### src/rtl/irq_sequencer_if.sv
`default_nettype none
// ============================================================================
// Module      : irq_sequencer_if
// Description : Link between the program sequencer and the interrupt
//               sequencer.
//               Sequencer -> controller: fetch_boundary, pc_ret, reti.
//               Controller -> sequencer: irq_jmp/irq_jmp_addr (vectored jump)
//               and ret_jmp/ret_addr (return jump).
//               Modport master = program sequencer side.
//               Modport slave  = interrupt controller side.
// Revision    : 1.0 - initial release
// ============================================================================
interface irq_sequencer_if;
    logic       fetch_boundary;
    logic [7:0] pc_ret;
    logic       reti;
    logic       irq_jmp;
    logic [7:0] irq_jmp_addr;
    logic       ret_jmp;
    logic [7:0] ret_addr;

    modport master (
        output fetch_boundary, pc_ret, reti,
        input  irq_jmp, irq_jmp_addr, ret_jmp, ret_addr
    );

    modport slave (
        input  fetch_boundary, pc_ret, reti,
        output irq_jmp, irq_jmp_addr, ret_jmp, ret_addr
    );
endinterface
`default_nettype wire

### src/rtl/irq_sequencer.sv
`default_nettype none
// ============================================================================
// Module      : irq_sequencer
// Description : Prioritising, nesting interrupt controller in front of the
//               program sequencer.
//               Latches rising edges on irq, selects the highest-priority
//               enabled request (index 0 highest), and at a fetch boundary
//               issues a one-cycle vectored jump while pushing pc_ret onto a
//               return-address stack.  RETI pops the stack and issues a
//               one-cycle return jump.
// Ports       : clk, reset_n (async, active low)
//               irq          - request lines (rising-edge detected)
//               mask_wr/data - per-line enable register load
//               gie_set/clr  - global enable (clear dominates)
//               seq          - sequencer link (boundary, pc_ret, reti, jumps)
//               pending, in_service, depth, stack_err - status
// Revision    : 1.0 - initial release
// ============================================================================
module irq_sequencer #(
    parameter int         NUM_IRQ     = 4,
    parameter int         STACK_DEPTH = 4,
    parameter logic [7:0] VECTOR_BASE = 8'hF0
) (
    input  wire logic               clk,
    input  wire logic               reset_n,
    input  wire logic [NUM_IRQ-1:0] irq,
    input  wire logic               mask_wr,
    input  wire logic [NUM_IRQ-1:0] mask_data,
    input  wire logic               gie_set,
    input  wire logic               gie_clr,
    irq_sequencer_if.slave          seq,
    output logic [NUM_IRQ-1:0]      pending,
    output logic [NUM_IRQ-1:0]      in_service,
    output logic [2:0]              depth,
    output logic                    stack_err
);

    localparam int IW = (NUM_IRQ > 1) ? $clog2(NUM_IRQ) : 1;

    localparam logic [1:0] c_idle = 2'd0;
    localparam logic [1:0] c_take = 2'd1;
    localparam logic [1:0] c_ret  = 2'd2;

    logic [1:0]         r_state;
    logic [NUM_IRQ-1:0] r_irq_q;
    logic [NUM_IRQ-1:0] r_pending;
    logic [NUM_IRQ-1:0] r_mask;
    logic               r_gie;
    logic [NUM_IRQ-1:0] r_in_service;
    logic [7:0]         r_stack [STACK_DEPTH];
    logic [2:0]         r_depth;
    logic               r_stack_err;
    logic [IW-1:0]      r_cand;
    logic [7:0]         r_pc;
    logic               r_irq_jmp;
    logic [7:0]         r_irq_jmp_addr;
    logic               r_ret_jmp;
    logic [7:0]         r_ret_addr;

    logic [NUM_IRQ-1:0] w_edge;
    logic [NUM_IRQ-1:0] w_eligible;
    logic [NUM_IRQ-1:0] w_take_bit;
    logic [IW-1:0]      w_cand_idx;
    logic               w_cand_any;
    logic [IW-1:0]      w_isr_idx;
    logic               w_isr_any;
    logic               w_cand_ok;
    logic [7:0]         w_top;

    assign w_edge     = irq & ~r_irq_q;
    assign w_eligible = r_pending & r_mask & {NUM_IRQ{r_gie}};
    assign w_take_bit = NUM_IRQ'(1) << r_cand;

    // Lowest set index of the eligible requests and of the active handlers;
    // scanning downward lets the lowest index overwrite the others.
    always_comb begin
        w_cand_idx = '0;
        w_cand_any = 1'b0;
        w_isr_idx  = '0;
        w_isr_any  = 1'b0;
        for (int i = NUM_IRQ - 1; i >= 0; i--) begin
            if (w_eligible[i]) begin
                w_cand_idx = IW'(i);
                w_cand_any = 1'b1;
            end
            if (r_in_service[i]) begin
                w_isr_idx = IW'(i);
                w_isr_any = 1'b1;
            end
        end
    end

    // Only a strictly higher priority than every active handler may preempt,
    // and only while a stack slot is free.
    assign w_cand_ok = w_cand_any
                     && (!w_isr_any || (w_cand_idx < w_isr_idx))
                     && (r_depth < 3'(STACK_DEPTH));

    always_comb begin
        w_top = '0;
        for (int i = 0; i < STACK_DEPTH; i++) begin
            if (3'(i) + 3'd1 == r_depth) begin
                w_top = r_stack[i];
            end
        end
    end

    always_ff @(posedge clk or negedge reset_n) begin
        if (!reset_n) begin
            r_state        <= c_idle;
            r_irq_q        <= '0;
            r_pending      <= '0;
            r_mask         <= '0;
            r_gie          <= 1'b0;
            r_in_service   <= '0;
            r_depth        <= '0;
            r_stack_err    <= 1'b0;
            r_cand         <= '0;
            r_pc           <= '0;
            r_irq_jmp      <= 1'b0;
            r_irq_jmp_addr <= '0;
            r_ret_jmp      <= 1'b0;
            r_ret_addr     <= '0;
            for (int i = 0; i < STACK_DEPTH; i++) begin
                r_stack[i] <= '0;
            end
        end else begin
            r_irq_q   <= irq;
            r_irq_jmp <= 1'b0;
            r_ret_jmp <= 1'b0;

            if (gie_clr) begin
                r_gie <= 1'b0;
            end else if (gie_set) begin
                r_gie <= 1'b1;
            end
            if (mask_wr) begin
                r_mask <= mask_data;
            end

            // A fresh edge on the bit being taken re-arms it.
            if (r_state == c_take) begin
                r_pending <= (r_pending & ~w_take_bit) | w_edge;
            end else begin
                r_pending <= r_pending | w_edge;
            end

            case (r_state)
                c_idle: begin
                    if (seq.reti) begin
                        r_state <= c_ret;
                        if (r_depth != 3'd0) begin
                            r_ret_jmp  <= 1'b1;
                            r_ret_addr <= w_top;
                        end
                    end else if (seq.fetch_boundary && w_cand_ok) begin
                        r_state        <= c_take;
                        r_cand         <= w_cand_idx;
                        r_pc           <= seq.pc_ret;
                        r_irq_jmp      <= 1'b1;
                        r_irq_jmp_addr <= VECTOR_BASE + (8'(w_cand_idx) << 2);
                    end
                end
                c_take: begin
                    for (int i = 0; i < STACK_DEPTH; i++) begin
                        if (3'(i) == r_depth) begin
                            r_stack[i] <= r_pc;
                        end
                    end
                    r_depth      <= r_depth + 3'd1;
                    r_in_service <= r_in_service | w_take_bit;
                    r_state      <= c_idle;
                end
                c_ret: begin
                    if (r_depth != 3'd0) begin
                        r_depth      <= r_depth - 3'd1;
                        // Innermost handler is always the lowest set bit.
                        r_in_service <= r_in_service & (r_in_service - NUM_IRQ'(1));
                    end else begin
                        r_stack_err <= 1'b1;
                    end
                    r_state <= c_idle;
                end
                default: r_state <= c_idle;
            endcase
        end
    end

    assign seq.irq_jmp      = r_irq_jmp;
    assign seq.irq_jmp_addr = r_irq_jmp_addr;
    assign seq.ret_jmp      = r_ret_jmp;
    assign seq.ret_addr     = r_ret_addr;
    assign pending          = r_pending;
    assign in_service       = r_in_service;
    assign depth            = r_depth;
    assign stack_err        = r_stack_err;

endmodule
`default_nettype wire

### src/flat_wrapper.sv
// flat-port wrapper written by rule: the top's interface ports become plain ports
module irq_sequencer_flat 
#(
    parameter int         NUM_IRQ     = 4,
    parameter int         STACK_DEPTH = 4,
    parameter logic [7:0] VECTOR_BASE = 8'hF0
)
  (clk, reset_n, irq, mask_wr, mask_data, gie_set, gie_clr, pending, in_service, depth, stack_err, seq_fetch_boundary, seq_pc_ret, seq_reti, seq_irq_jmp, seq_irq_jmp_addr, seq_ret_jmp, seq_ret_addr);
  irq_sequencer_if seq_i ();
  input  wire logic clk;
  input  wire logic reset_n;
  input  wire logic [NUM_IRQ-1:0] irq;
  input  wire logic mask_wr;
  input  wire logic [NUM_IRQ-1:0] mask_data;
  input  wire logic gie_set;
  input  wire logic gie_clr;
  output logic [NUM_IRQ-1:0] pending;
  output logic [NUM_IRQ-1:0] in_service;
  output logic [2:0] depth;
  output logic stack_err;
  input wire logic [$bits(seq_i.fetch_boundary)-1:0] seq_fetch_boundary;
  input wire logic [$bits(seq_i.pc_ret)-1:0] seq_pc_ret;
  input wire logic [$bits(seq_i.reti)-1:0] seq_reti;
  output wire logic [$bits(seq_i.irq_jmp)-1:0] seq_irq_jmp;
  output wire logic [$bits(seq_i.irq_jmp_addr)-1:0] seq_irq_jmp_addr;
  output wire logic [$bits(seq_i.ret_jmp)-1:0] seq_ret_jmp;
  output wire logic [$bits(seq_i.ret_addr)-1:0] seq_ret_addr;
  assign seq_i.fetch_boundary = seq_fetch_boundary;
  assign seq_i.pc_ret = seq_pc_ret;
  assign seq_i.reti = seq_reti;
  assign seq_irq_jmp = seq_i.irq_jmp;
  assign seq_irq_jmp_addr = seq_i.irq_jmp_addr;
  assign seq_ret_jmp = seq_i.ret_jmp;
  assign seq_ret_addr = seq_i.ret_addr;
  irq_sequencer #(.NUM_IRQ(NUM_IRQ), .STACK_DEPTH(STACK_DEPTH), .VECTOR_BASE(VECTOR_BASE)) u_core (.clk(clk), .reset_n(reset_n), .irq(irq), .mask_wr(mask_wr), .mask_data(mask_data), .gie_set(gie_set), .gie_clr(gie_clr), .seq(seq_i), .pending(pending), .in_service(in_service), .depth(depth), .stack_err(stack_err));
endmodule
### config.mk
export PLATFORM = asap7
export DESIGN_NAME = irq_sequencer_flat
export DESIGN_NICKNAME = d
export VERILOG_FILES = /design/src/rtl/irq_sequencer_if.sv /design/src/rtl/irq_sequencer.sv /design/src/flat_wrapper.sv
export SDC_FILE = /design/constraint.sdc
export NUM_CORES = 1
export LEC_CHECK = 0
export BUFFER_PORTS_ARGS = -buffer_cell BUFx2_ASAP7_75t_R
export CAP_MARGIN = 10
export CELL_PAD_IN_SITES_DETAIL_PLACEMENT = 0
export CELL_PAD_IN_SITES_GLOBAL_PLACEMENT = 2
export CORE_UTILIZATION = 36
export CORNER = BC
export CTS_BUF_LIST = BUFx16f_ASAP7_75t_R
export CTS_CLUSTER_SIZE = 8
export DETAILED_ROUTE_END_ITERATION = 10
export PLACE_DENSITY_LB_ADDON = 0.08
export SETUP_SLACK_MARGIN = 30.0
export SYNTH_ARGS = -nofsm -noshare
export SYNTH_HDL_FRONTEND = slang
export SYNTH_SLANG_ARGS = --single-unit
### constraint.sdc
# times in ps, capacitances in fF
create_clock -name clk -period 170 [get_ports clk]
set_input_delay 17 -clock clk [delete_from_list [all_inputs] [get_ports clk]]
set_output_delay 17 -clock clk [all_outputs]
set_load 2 [all_outputs]
# Word-level counts from Yosys, hierarchy flattened
# Cells that the tools add are included.
# classes
n_eq_ne	8
n_shift	1
n_lt_le_gt_ge	2
add_sub_neg	4
n_bitwise	12
reduce_logical	18
n_mux	36
# ops
op	count
$mux 8	4
$mux 2	11
$and 4x4->4	5
$mux 1	16
$or 4x4->4	3
$reduce_and 2->1	6
$mux 4	2
$not 4->4	2
$pmux 4 s2	1
$add 5x5->6 const A	1
$eq 2x3->1 const A	2
$pmux 3 s2	1
$reduce_and 3->1	2
$reduce_bool 2->1	2
$shl 1x2->4 const A	1
$sub 4x1->4 const B	1
$add 3x1->3 const B	1
$eq 1x3->1 const A	1
$eq 3x3->1 const A	1
$logic_and 1x1->1	3
$logic_not 3->1	1
$lt 3x3->1 const B	1
$mux 3	1
$ne 3x2->1 const B	1
other kinds (10)	11
# totals
elab_cells	99
out_inout_bits	30
in_bits	23
regBits	83

# Logic depth before layout (Yosys ltp)
# Gate-level depths: netlist of the first run.
# logic_depth
ltp_word	14
mapped_depth	9
depth_no_buf	5

# Worst setup path after synthesis of the first run
# OpenSTA, ideal clock, no wires.
# synth_path
path_type	reg2reg
from	register u_core.r_depth[2] (netlist: u_core.depth[2])
to	register u_core.r_stack[5] (netlist bit)
period_less_slack_ps	200.4
arrival_time_ps	185.7
required_time_ps	155.3
path_stages_with_launch	9
slack_ps	-30.4
setup_ps	14.7
path_buffers	3
path_cell_list	DFFASRHQNx1 INVx6 OR3x1 BUFx6f OR2x2 BUFx6f BUFx6f NAND2x1 OA21x2
# synth_between
elab_chain_len	2
# synth_rtl
element	line_no	rtl
from (decl)	irq_sequencer.sv:51	logic [2:0] r_depth;
from (signal assigned)	irq_sequencer.sv:170	r_depth <= r_depth + 3'd1;
from (signal assigned)	irq_sequencer.sv:176	r_depth <= r_depth - 3'd1;
$eq 2x3->1	irq_sequencer.sv:166	if (3'(i) == r_depth) begin
$reduce_and 2->1 (no source line)	-	
to (signal, indexed assignment)	irq_sequencer.sv:167	r_stack[i] <= r_pc;
to (decl)	irq_sequencer.sv:50	logic [7:0] r_stack [STACK_DEPTH];
# Every way passes these cells.
# A chain may end at the register's enable or synchronous reset.

# Worst setup path after layout of the first run
# layout_path
from	register u_core.r_depth[2] (netlist: u_core.depth[2])
to	register u_core.r_ret_addr[3] (netlist: u_core.seq.ret_addr[3])
# layout_between
elab_chain_len	5
elab_cells_between_ends	10
cone_classes	eq/ne (4); mux (4); reduce/logical (2)
# layout_rtl
element	line_no	rtl
$eq 1x3->1	irq_sequencer.sv:102	if (3'(i) + 3'd1 == r_depth) begin
$mux 8 (4 in a row)	irq_sequencer.sv:102	
to (signal assigned)	irq_sequencer.sv:154	r_ret_addr <= w_top;
to (decl)	irq_sequencer.sv:58	logic [7:0] r_ret_addr;
# Parallel ways exist; a longest one is shown, timed or not.

==> metrics.yaml, run 1 <==
multi_input_area_um2: 21.6
grt_max_degree: 24
clock_path_buffers: 2
fin_crit_sh_pct: 102
cts.clk_slew.worst_paths_ps: 9
gp_congestion: 0.513
grt_pass1_wl_um: 1730
yosys_register_bits: 76
synthArstFlopShare_pct: 100
first_iter_violations: 88
hp-class: "in -> async"
clock-root-buffer: "BUFx16f"
drc: 0
ir_drop_mv: 10.5
wl_um: 1080
hpwl_um: 736
n_antenna_cell: 0
wl_per_cell_um: 1.72
relSlewSlack_pct: 72.9
top_usage_layer: "M2"
final-seq-area_um2: 28.8
violations: "negative setup slack"
maxCapViolations: 0
clock-sinks: 76
power_leakage_uw: 0.0425
antenna_left: 0
final_util_pct: 52.0
grtUsagem2_pct: 16.2
fin_skew_ps: 4.59
firstDrtPassIters: 3
syn_inst: 328
rsz0062_at_grt: "yes"
synth-seq-area-share_pct: 54.6
ff2ff_path_depth: 7
start_kind: "flip-flop"
timing.rr.end: "u_core.seq.ret_addr[3]"
clkLatencyLatePin_ps: 39
powerDensity_nw_per_um2: 43400
die_h_um: 14.1
hold_viol: 0
fillers: 741
layout-drive-gt1-share_pct: 48.4
track_usage_pct: 6.99
setup_viol: 8
fmaxAchievable_ghz: 5.76
path_class: "reg -> reg"
via_per_inst: 5.76
endpoint_kind: "flip-flop"
synthesis.area_um2: 52.8
status: "finished, violations left"
m3_usage_pct: 13.1
avgSynthCellArea_um2: 0.161
r2r-start: "u_core.depth[2]"
max_slew.worst_pin.slew_ps: 86.7
totalPowerFinal_uw: 3230
synth_flop_cell: "DFFASRHQNx1"
crit_fanout: 8
vias: 3612
die-area_um2: 199
worstPathRequired_ps: 192
htreeDepth: 3
pin_count: 53
grt_use_m4_pct: 2.08
die_w_um: 14.1
yosys_warnings: 1
slew_violations: 0
timing.critical_path.arrival_ps: 195
rows: 44
nets: 557
holdWs_ps: 0.142
worst-r2r-setup-slack_ps: -3
grt_pass1_vias: 3524
area_growth_syn_to_layout_pct: 40.8
fin_ws_ps: -3.47
initial_core_util_pct: 36.9
coreArea_um2: 143
port_buffers: 50
post-route-min-period_ps: 173
cts_tree: "built"
grt_overflow_total: 0
yosysUniqueCellTypes: 30
cts_buffers: 9
==> power by group <==
group | leakage [µW] | internal [µW] | switching (µW)
logic | 0.0307 | 732 | 604
clock network | 0.00320 | 494 | 298
registers | 0.00854 | 928 | 174
==> synth_stat cells (2+ instances only) <==
library cell,number,area [µm²]
DFFASRHQNx1,76,28.8
OA21x2,54,5.51
NAND2x1,39,3.41
INVx1,35,1.53
OR3x1,19,1.66
AO21x1,17,1.49
OAI22x1,16,2.33
BUFx6f,11,1.60
BUFx2,9,0.656
NOR2x1,8,0.700
OR2x2,8,0.700
OAI21x1,7,0.816
AND3x1,4,0.350
AO22x1,4,0.525
AND2x2,3,0.262
INVx6,3,0.350
BUFx12f,2,0.525
==> repair_timing <==
| action | 4_1_cts | 5_1_grt |
|---|---|---|
| hold buffers | 25 | 0 |
| hold endpoints to repair | 42 | 0 |
| setup buffers | 18 | 9 |
| pin swaps | 33 | 25 |
| resized for setup | 55 | 23 |
| cloned | 3 | 2 |
| endpoints found under the setup margin | 69 | 70 |
==> per-layer routing <==
layer	wire length (µm)	up-vias	part of all wire, %
M6	0	0	0
M4	63	38	5.8
M5	37	0	3.4
M7	0	-	0
M3	522	128	48
M1	-	1417	-
M2	457	2029	42
==> worst max-delay path: stages (launching register included) <==
cell,delay [ps]
DFFASRHQNx1,41
BUFx6f,17
INVx6,6
OR3x2,28
BUFx6f,19
OAI22x1,13
OR3x1,14
OA21x2,15
==> state kept, by name, summed over array words and instances, names as in the netlist <==
| signal | count |
|---|---|
| u_core.in_service | 4 |
| u_core.r_stack | 32 |
| u_core.seq.irq_jmp | 1 |
| u_core.seq.ret_addr | 8 |
| u_core.r_cand | 1 |
| u_core.r_irq_q | 4 |
| u_core.r_pc | 8 |
| u_core.stack_err | 1 |
| u_core.r_mask | 4 |
| u_core.r_gie | 1 |
| u_core.seq.irq_jmp_addr | 2 |
| u_core.seq.ret_jmp | 1 |
| u_core.pending | 4 |
| u_core.depth | 3 |
| u_core.r_state | 2 |
==> cell families after synthesis <==
kind of cell           share of synthesized area (%)
AO/OA/AOI/OAI                                   21.2
XOR/XNOR                                       0.304
buffers and inverters                           9.11
flip-flops                                      54.6
other                                          0.166
AND/OR/NAND/NOR                                 14.7
==> final cells by class <==
cell class	count	share of cell area [%]
tie	78	4.59
clock buffer	9	3.88
timing repair buffer	138	17.0
clock inverter	7	0.588
tap	88	3.45
sequential	76	38.7
inverter	39	2.73
multi-input combinational	192	29.0
==> worst max-delay path by stage <==
| stage | slack (ps) | end | depth (start not counted) | startpoint |
|---|---|---|---|---|
| 2_1_floorplan | -30 | u_core.r_stack[21] | 8 | u_core.depth[2] |
| 3_3_place_gp | -9 | u_core.seq.irq_jmp_addr[6] | 5 | u_core.r_state[0] |
| 3_5_place_dp | -11 | u_core.seq.irq_jmp_addr[6] | 5 | u_core.r_state[0] |
| 4_1_cts | -0.4 | u_core.r_pc[7] | 6 | u_core.depth[2] |
| 5_1_grt | -7 | u_core.seq.ret_addr[1] | 7 | u_core.depth[2] |
| 6_report | -3 | u_core.seq.ret_addr[3] | 7 | u_core.depth[2] |
==> per-stage QoR <==
step	cell area, µm²	setup WS (ps)	setup TNS (ps)	cells
after floorplan	56.6	-29.6	-541	404
after global placement	63.2	-9.29	-112	554
after detailed placement	63.2	-10.6	-115	554
after CTS	72.5	-0.441	-0.564	616
after global routing	74.4	-7.33	-155	627
final	74.4	-3.47	-18.8	627
==> placed cells by master (no fill, tap or decap), types with 2 or more instances in the layout <==
cell type / n
BUFx4f: 2
NAND2x2: 21
TIELOx1: 2
OR2x2: 5
INVx1: 32
NOR2x1: 7
OR3x1: 16
INVx3: 3
BUFx6f: 26
AND2x4: 3
OAI21x1: 7
INVx2: 7
NAND2x1: 20
TIEHIx1: 76
OR2x6: 5
INVx6: 3
OAI22x1: 16
OA21x2: 54
AO21x1: 17
DFFASRHQNx1: 76
BUFx2: 69
BUFx16f: 9
AND3x4: 2
AO22x1: 4
OR3x2: 3
BUFx3: 41
Note: power is estimated with default switching activity, not from simulation.
==> run 2: changes to the inputs <==
--- a/config.mk
+++ b/config.mk
@@ -9,13 +9,14 @@
 export CAP_MARGIN = 10
 export CELL_PAD_IN_SITES_DETAIL_PLACEMENT = 0
 export CELL_PAD_IN_SITES_GLOBAL_PLACEMENT = 2
-export CORE_UTILIZATION = 36
+export CORE_UTILIZATION = 40
 export CORNER = BC
 export CTS_BUF_LIST = BUFx16f_ASAP7_75t_R
 export CTS_CLUSTER_SIZE = 8
 export DETAILED_ROUTE_END_ITERATION = 10
 export PLACE_DENSITY_LB_ADDON = 0.08
 export SETUP_SLACK_MARGIN = 30.0
+export SKIP_CTS_REPAIR_TIMING = 1
 export SYNTH_ARGS = -nofsm -noshare
 export SYNTH_HDL_FRONTEND = slang
 export SYNTH_SLANG_ARGS = --single-unit
==> constraint.sdc (replaced) <==
# times in ps, capacitances in fF
create_clock -name clk -period 175 [get_ports clk]
set_input_delay 17.5 -clock clk [delete_from_list [all_inputs] [get_ports clk]]
set_output_delay 17.5 -clock clk [all_outputs]
set_load 2 [all_outputs]
==> metrics.yaml, run 2 (synthesis gave the netlist of run 1 again) <==
status: "finished, violations left"
violations: "negative setup slack"
grt_pass1_wl_um: 1570  # -8.8%
r2r-start: "u_core.depth[2]"
grt_overflow_total: 0  # unchanged
path_class: "reg -> reg"
ir_drop_mv: 12.4  # +18%
setup_viol: 2  # -6
track_usage_pct: 6.92  # -0.067 points
worst-r2r-setup-slack_ps: -0.6  # +3 ps
hpwl_um: 703  # -4.5%
coreArea_um2: 130  # -9.3%
initial_core_util_pct: 40.7  # +3.8 points
start_kind: "flip-flop"
layout_common_cells: "76 x BUFx2, 76 x DFFASRHQNx1, 76 x TIEHIx1"
htreeDepth: 3  # unchanged
clock_path_buffers: 2  # unchanged
gp_congestion: 0.512  # about the same
post-route-min-period_ps: 176  # +2.17 ps
largest_reg_flops: 32  # unchanged
timing.critical_path.arrival_ps: 198  # +2 ps
endpoint_kind: "flip-flop"
drc: 0  # unchanged
die-area_um2: 182  # -8.6%
die_h_um: 13.5  # -4.4%
ff2ff_path_depth: 7  # unchanged
totalPowerFinal_uw: 2990  # -7.4%
die_w_um: 13.5  # -4.4%
clkLatencyLatePin_ps: 38  # about the same
clock-sinks: 76  # unchanged
fmaxAchievable_ghz: 5.69  # -1.2%
n_antenna_cell: 0  # unchanged
hp-class: "in -> reg"
port_buffers: 50  # unchanged
cts_tree: "built"
crit_fanout: 7  # -1
worstPathRequired_ps: 197  # +5 ps
fin_crit_sh_pct: 100  # -1.7 points
first_iter_violations: 30  # -66%
nets: 531  # -4.7%
relSlewSlack_pct: 81.8  # +8.9 points
regMostFlops: "u_core.r_stack"
vias: 3552  # -1.7%
area_growth_syn_to_layout_pct: 33.3
slew_violations: 0  # unchanged
rows: 42  # -4.5%
timing.rr.end: "u_core.r_stack[12]"
firstDrtPassIters: 3  # unchanged
fin_skew_ps: 3.57  # -1.02 ps
clock-root-buffer: "BUFx16f"
grt_pass1_vias: 3153  # -11%
cts.clk_slew.worst_paths_ps: 10  # about the same
pin_count: 53  # unchanged
wl_per_cell_um: 1.70  # -1.3%
via_per_inst: 5.95  # +3.3%
cts_buffers: 9  # unchanged
maxCapViolations: 0  # unchanged
max_slew.worst_pin.slew_ps: 58.3  # -28.4 ps
fin_ws_ps: -0.640  # +2.83 ps
whs_path_depth: 2
startpoint: "u_core.depth[2]"
power_leakage_uw: 0.0372  # -12%
rsz0062_at_grt: "yes"
critPathCapture: "u_core.r_stack[12]"
layout-drive-gt1-share_pct: 44.2  # -4.2 points
wl_um: 1020  # -6.0%
hold_viol: 0  # unchanged
antenna_left: 0  # unchanged
grt_max_degree: 31  # +29%
dp_slack_ps: -0.373  # +10.2 ps
powerDensity_nw_per_um2: 42500  # -2.2%
run 2: cell types whose count changed in the layout (fill, tap and decap cells not counted), sizes merged:
cell	before	now
BUF	147	121
run 2: routing by layer:
layer	routed length, µm	track usage, %
M7	0	0
M4	59	2.05
M2	452	17.6
M5	38	3.12
M3	465	11.8
M6	0	0
run 2: area by class of cell:
cell class	instances	area, µm²
Tap cell	84	2.45
Multi-Input combinational cell	192	21.0
Fill cell	724	59.4
Inverter	39	1.98
Clock buffer	9	2.89
Timing Repair Buffer	112	9.45
Tie cell	78	3.41
Sequential cell	76	28.8
Clock inverter	7	0.437
run 2: report_power, final:
group | switching (µW) | internal (µW) | total, µW
combinational | 551 | 605 | 1160
sequential | 163 | 901 | 1060
clock | 290 | 480 | 770
run 2: critical path: stages (launching register included):
cell and delay (ps):
DFFASRHQNx1 42, BUFx6f 18, INVx6 7, OR3x2 28, BUFx3 16, OR2x6 22
NAND2x1 9, OA21x2 17
run 2: worst min path at each step:
stage | endpoint | start
after floorplan | u_core.depth[0] | reset_n
after global placement | u_core.r_irq_q[0] | irq[0]
after detailed placement | u_core.r_irq_q[2] | irq[2]
after CTS | u_core.r_irq_q[2] | irq[2]
after global routing | u_core.r_pc[2] | seq_pc_ret[2]
final | u_core.r_mask[0] | mask_wr
run 2: through the flow:
step                std cells  setup TNS [ps]  hold slack [ps]  utilization [%]  area, µm²
floorplan                 404            -371            0.597                -       56.6
global placement          538               0             19.3             47.7       62.0
detailed placement        538          -0.373             19.5             47.7       62.0
CTS                       554           -9.61            -22.4             50.3       65.3
global route              597           -23.4             2.30             54.2       70.4
finish                    597           -1.09             2.29             54.2       70.4
==> run 3: changes to the inputs <==
--- a/config.mk
+++ b/config.mk
@@ -7,9 +7,10 @@
 export LEC_CHECK = 0
 export BUFFER_PORTS_ARGS = -buffer_cell BUFx2_ASAP7_75t_R
 export CAP_MARGIN = 10
-export CELL_PAD_IN_SITES_DETAIL_PLACEMENT = 0
-export CELL_PAD_IN_SITES_GLOBAL_PLACEMENT = 2
-export CORE_UTILIZATION = 40
+export CELL_PAD_IN_SITES_DETAIL_PLACEMENT = 1
+export CELL_PAD_IN_SITES_GLOBAL_PLACEMENT = 1
+export CORE_ASPECT_RATIO = 0.9
+export CORE_UTILIZATION = 48
 export CORNER = BC
 export CTS_BUF_LIST = BUFx16f_ASAP7_75t_R
 export CTS_CLUSTER_SIZE = 8
==> metrics.yaml, run 3 (synthesis gave the netlist of run 1 again) <==
first_iter_violations: 115  # +280%
regMostFlops: "u_core.r_stack"
status: "finished, violations left"
grt_overflow_total: 0  # unchanged
layout-drive-gt1-share_pct: 44.0  # -0.22 points
crit_fanout: 8  # +1
fmaxAchievable_ghz: 5.49  # -3.6%
largest_reg_flops: 32  # unchanged
switching_share_pct: 34.1  # +0.54 points
ir_drop_mv: 15.6  # +26%
endpoint_kind: "flip-flop"
vias: 3742  # +5.3%
track_usage_pct: 8.62  # +1.7 points
powerDensity_nw_per_um2: 44000  # +3.5%
coreArea_um2: 107  # -18%
pwr-share-comb_pct: 39.2  # +0.5 points
rows: 36  # -14%
design_area_um2: 70.0  # -0.58%
start_kind: "flip-flop"
die_h_um: 12.0  # -11%
dp_slack_ps: -1.63  # -1.26 ps
fin_ws_ps: -7.19  # -6.54 ps
p_int_uw: 2030  # +2.1%
timing.rr.end: "u_core.seq.ret_addr[0]"
port_buffers: 50  # unchanged
firstDrtPassIters: 3  # unchanged
post-route-min-period_ps: 182  # +6.54 ps
wl_per_cell_um: 2.03  # +20%
antenna_left: 0  # unchanged
worst-r2r-setup-slack_ps: -7  # -7 ps
clock-sinks: 76  # unchanged
drc: 0  # unchanged
slew_violations: 0  # unchanged
path_cells: "BUFx3 -> OR3x1 -> BUFx6f -> OAI22x1 -> OR3x1 -> OA21x2"
final-seq-area_um2: 28.8  # unchanged
clock_path_buffers: 2  # unchanged
n_antenna_cell: 0  # unchanged
multi_input_area_um2: 21.0  # +0.14%
relSlewSlack_pct: 82.9  # +1.1 points
ff2ff_path_depth: 6  # -1
violations: "negative setup slack"
power.switching_uw: 1050  # +4.5%
fin_skew_ps: 3.19  # -0.381 ps
clock-root-buffer: "BUFx16f"
path_class: "reg -> reg"
seqPwrFrac_pct: 35.3  # -0.3 points
cts_tree: "built"
maxCapViolations: 0  # unchanged
wl_um: 1190  # +17%
fin_crit_sh_pct: 104  # +3.7 points
worst_path_max_delay_cell: "DFFASRHQNx1"
nets: 530  # -0.19%
slowest_delay_ps: 54  # +13 ps
fillers: 774  # +6.9%
r2r-start: "u_core.depth[2]"
holdWs_ps: 2.02  # -0.272 ps
setup_viol: 24  # +22
grt_pass1_wl_um: 1670  # +5.8%
tns_ps: -93.3  # -92.2 ps
path_buf_inv: 2  # -1
power_leakage_uw: 0.0366  # -1.6%
initial_core_util_pct: 49.3  # +8.6 points
htreeDepth: 3  # unchanged
grt_pass1_vias: 3466  # +9.9%
gp_congestion: 0.536  # +4.5%
die_w_um: 13.1  # -3.2%
hold_viol: 0  # unchanged
p_clk_share_pct: 25.5  # -0.3 points
area_growth_syn_to_layout_pct: 32.5
timing.critical_path.arrival_ps: 204  # +6 ps
path_common_cell: "OR3x1"
max_slew.worst_pin.slew_ps: 54.8  # -3.49 ps
dpl_cell_area_um2: 61.3  # -1.1%
worstPathRequired_ps: 197  # about the same
cts_buffers: 9  # unchanged
hp-class: "in -> async"
pin_count: 53  # unchanged
cts.clk_slew.worst_paths_ps: 10  # about the same
clkLatencyLatePin_ps: 37  # about the same
layout_common_cells: "76 x DFFASRHQNx1, 76 x TIEHIx1, 75 x BUFx2"
hpwl_um: 773  # +9.9%
via_per_inst: 6.42  # +7.9%
die-area_um2: 156  # -14%
grt_max_degree: 23  # -26%
rsz0062_at_grt: "yes"
crit_family: "flip-flops"
run 3: how the worst max path moves through the flow:
stage,start,end,slack (ps),cells after the start
2_1_floorplan,u_core.depth[2],u_core.r_stack[21],-25,8
5_1_grt,u_core.depth[2],u_core.seq.ret_addr[0],-8,6
3_5_place_dp,u_core.depth[2],u_core.seq.ret_addr[0],-2,6
6_report,u_core.depth[2],u_core.seq.ret_addr[0],-7,6
3_3_place_gp,u_core.depth[2],u_core.seq.ret_addr[0],0.4,6
4_1_cts,u_core.depth[1],u_core.r_stack[12],-6,4
run 3: worst min-delay path, stage by stage:
cell and delay [ps]:
BUFx2 10, BUFx2 11, BUFx2 20
run 3: power groups by stage:
stage	clock [µW]	combinational, µW	sequential (µW)
final	784	1210	1090
after detailed placement	0	1040	1090
after floorplan	0	852	1070
after global placement	0	1030	1090
after CTS	788	1050	1090
after global routing	811	1260	1100
run 3: cell type report:
cell class | instances | share of cell area [%]
Inverter | 39 | 2.81
Tap cell | 72 | 3.00
Multi-Input combinational cell | 192 | 30.0
Tie cell | 78 | 4.88
Sequential cell | 76 | 41.2
Clock buffer | 9 | 4.13
Clock inverter | 6 | 0.708
Timing Repair inverter | 1 | 0.0834
Timing Repair Buffer | 110 | 13.2
run 3: routing by layer:
layer  GRT usage (%)  vias up  routed length (µm)
M5              2.47        0                  36
M6                 0        0                   0
M2              18.4     2139                 419
M7                 0        -                   0
M4              2.86       34                 101
M1                 -     1362                   -
M3              18.4      207                 630
run 3: metrics by stage:
stage | total power [µW] | std cells | util [%]
floorplan | 1920 | 404 | -
global route | 3170 | 583 | 65.3
finish | 3080 | 583 | 65.3
detailed placement | 2130 | 524 | 57.2
CTS | 2920 | 539 | 60.4
global placement | 2120 | 524 | 57.2
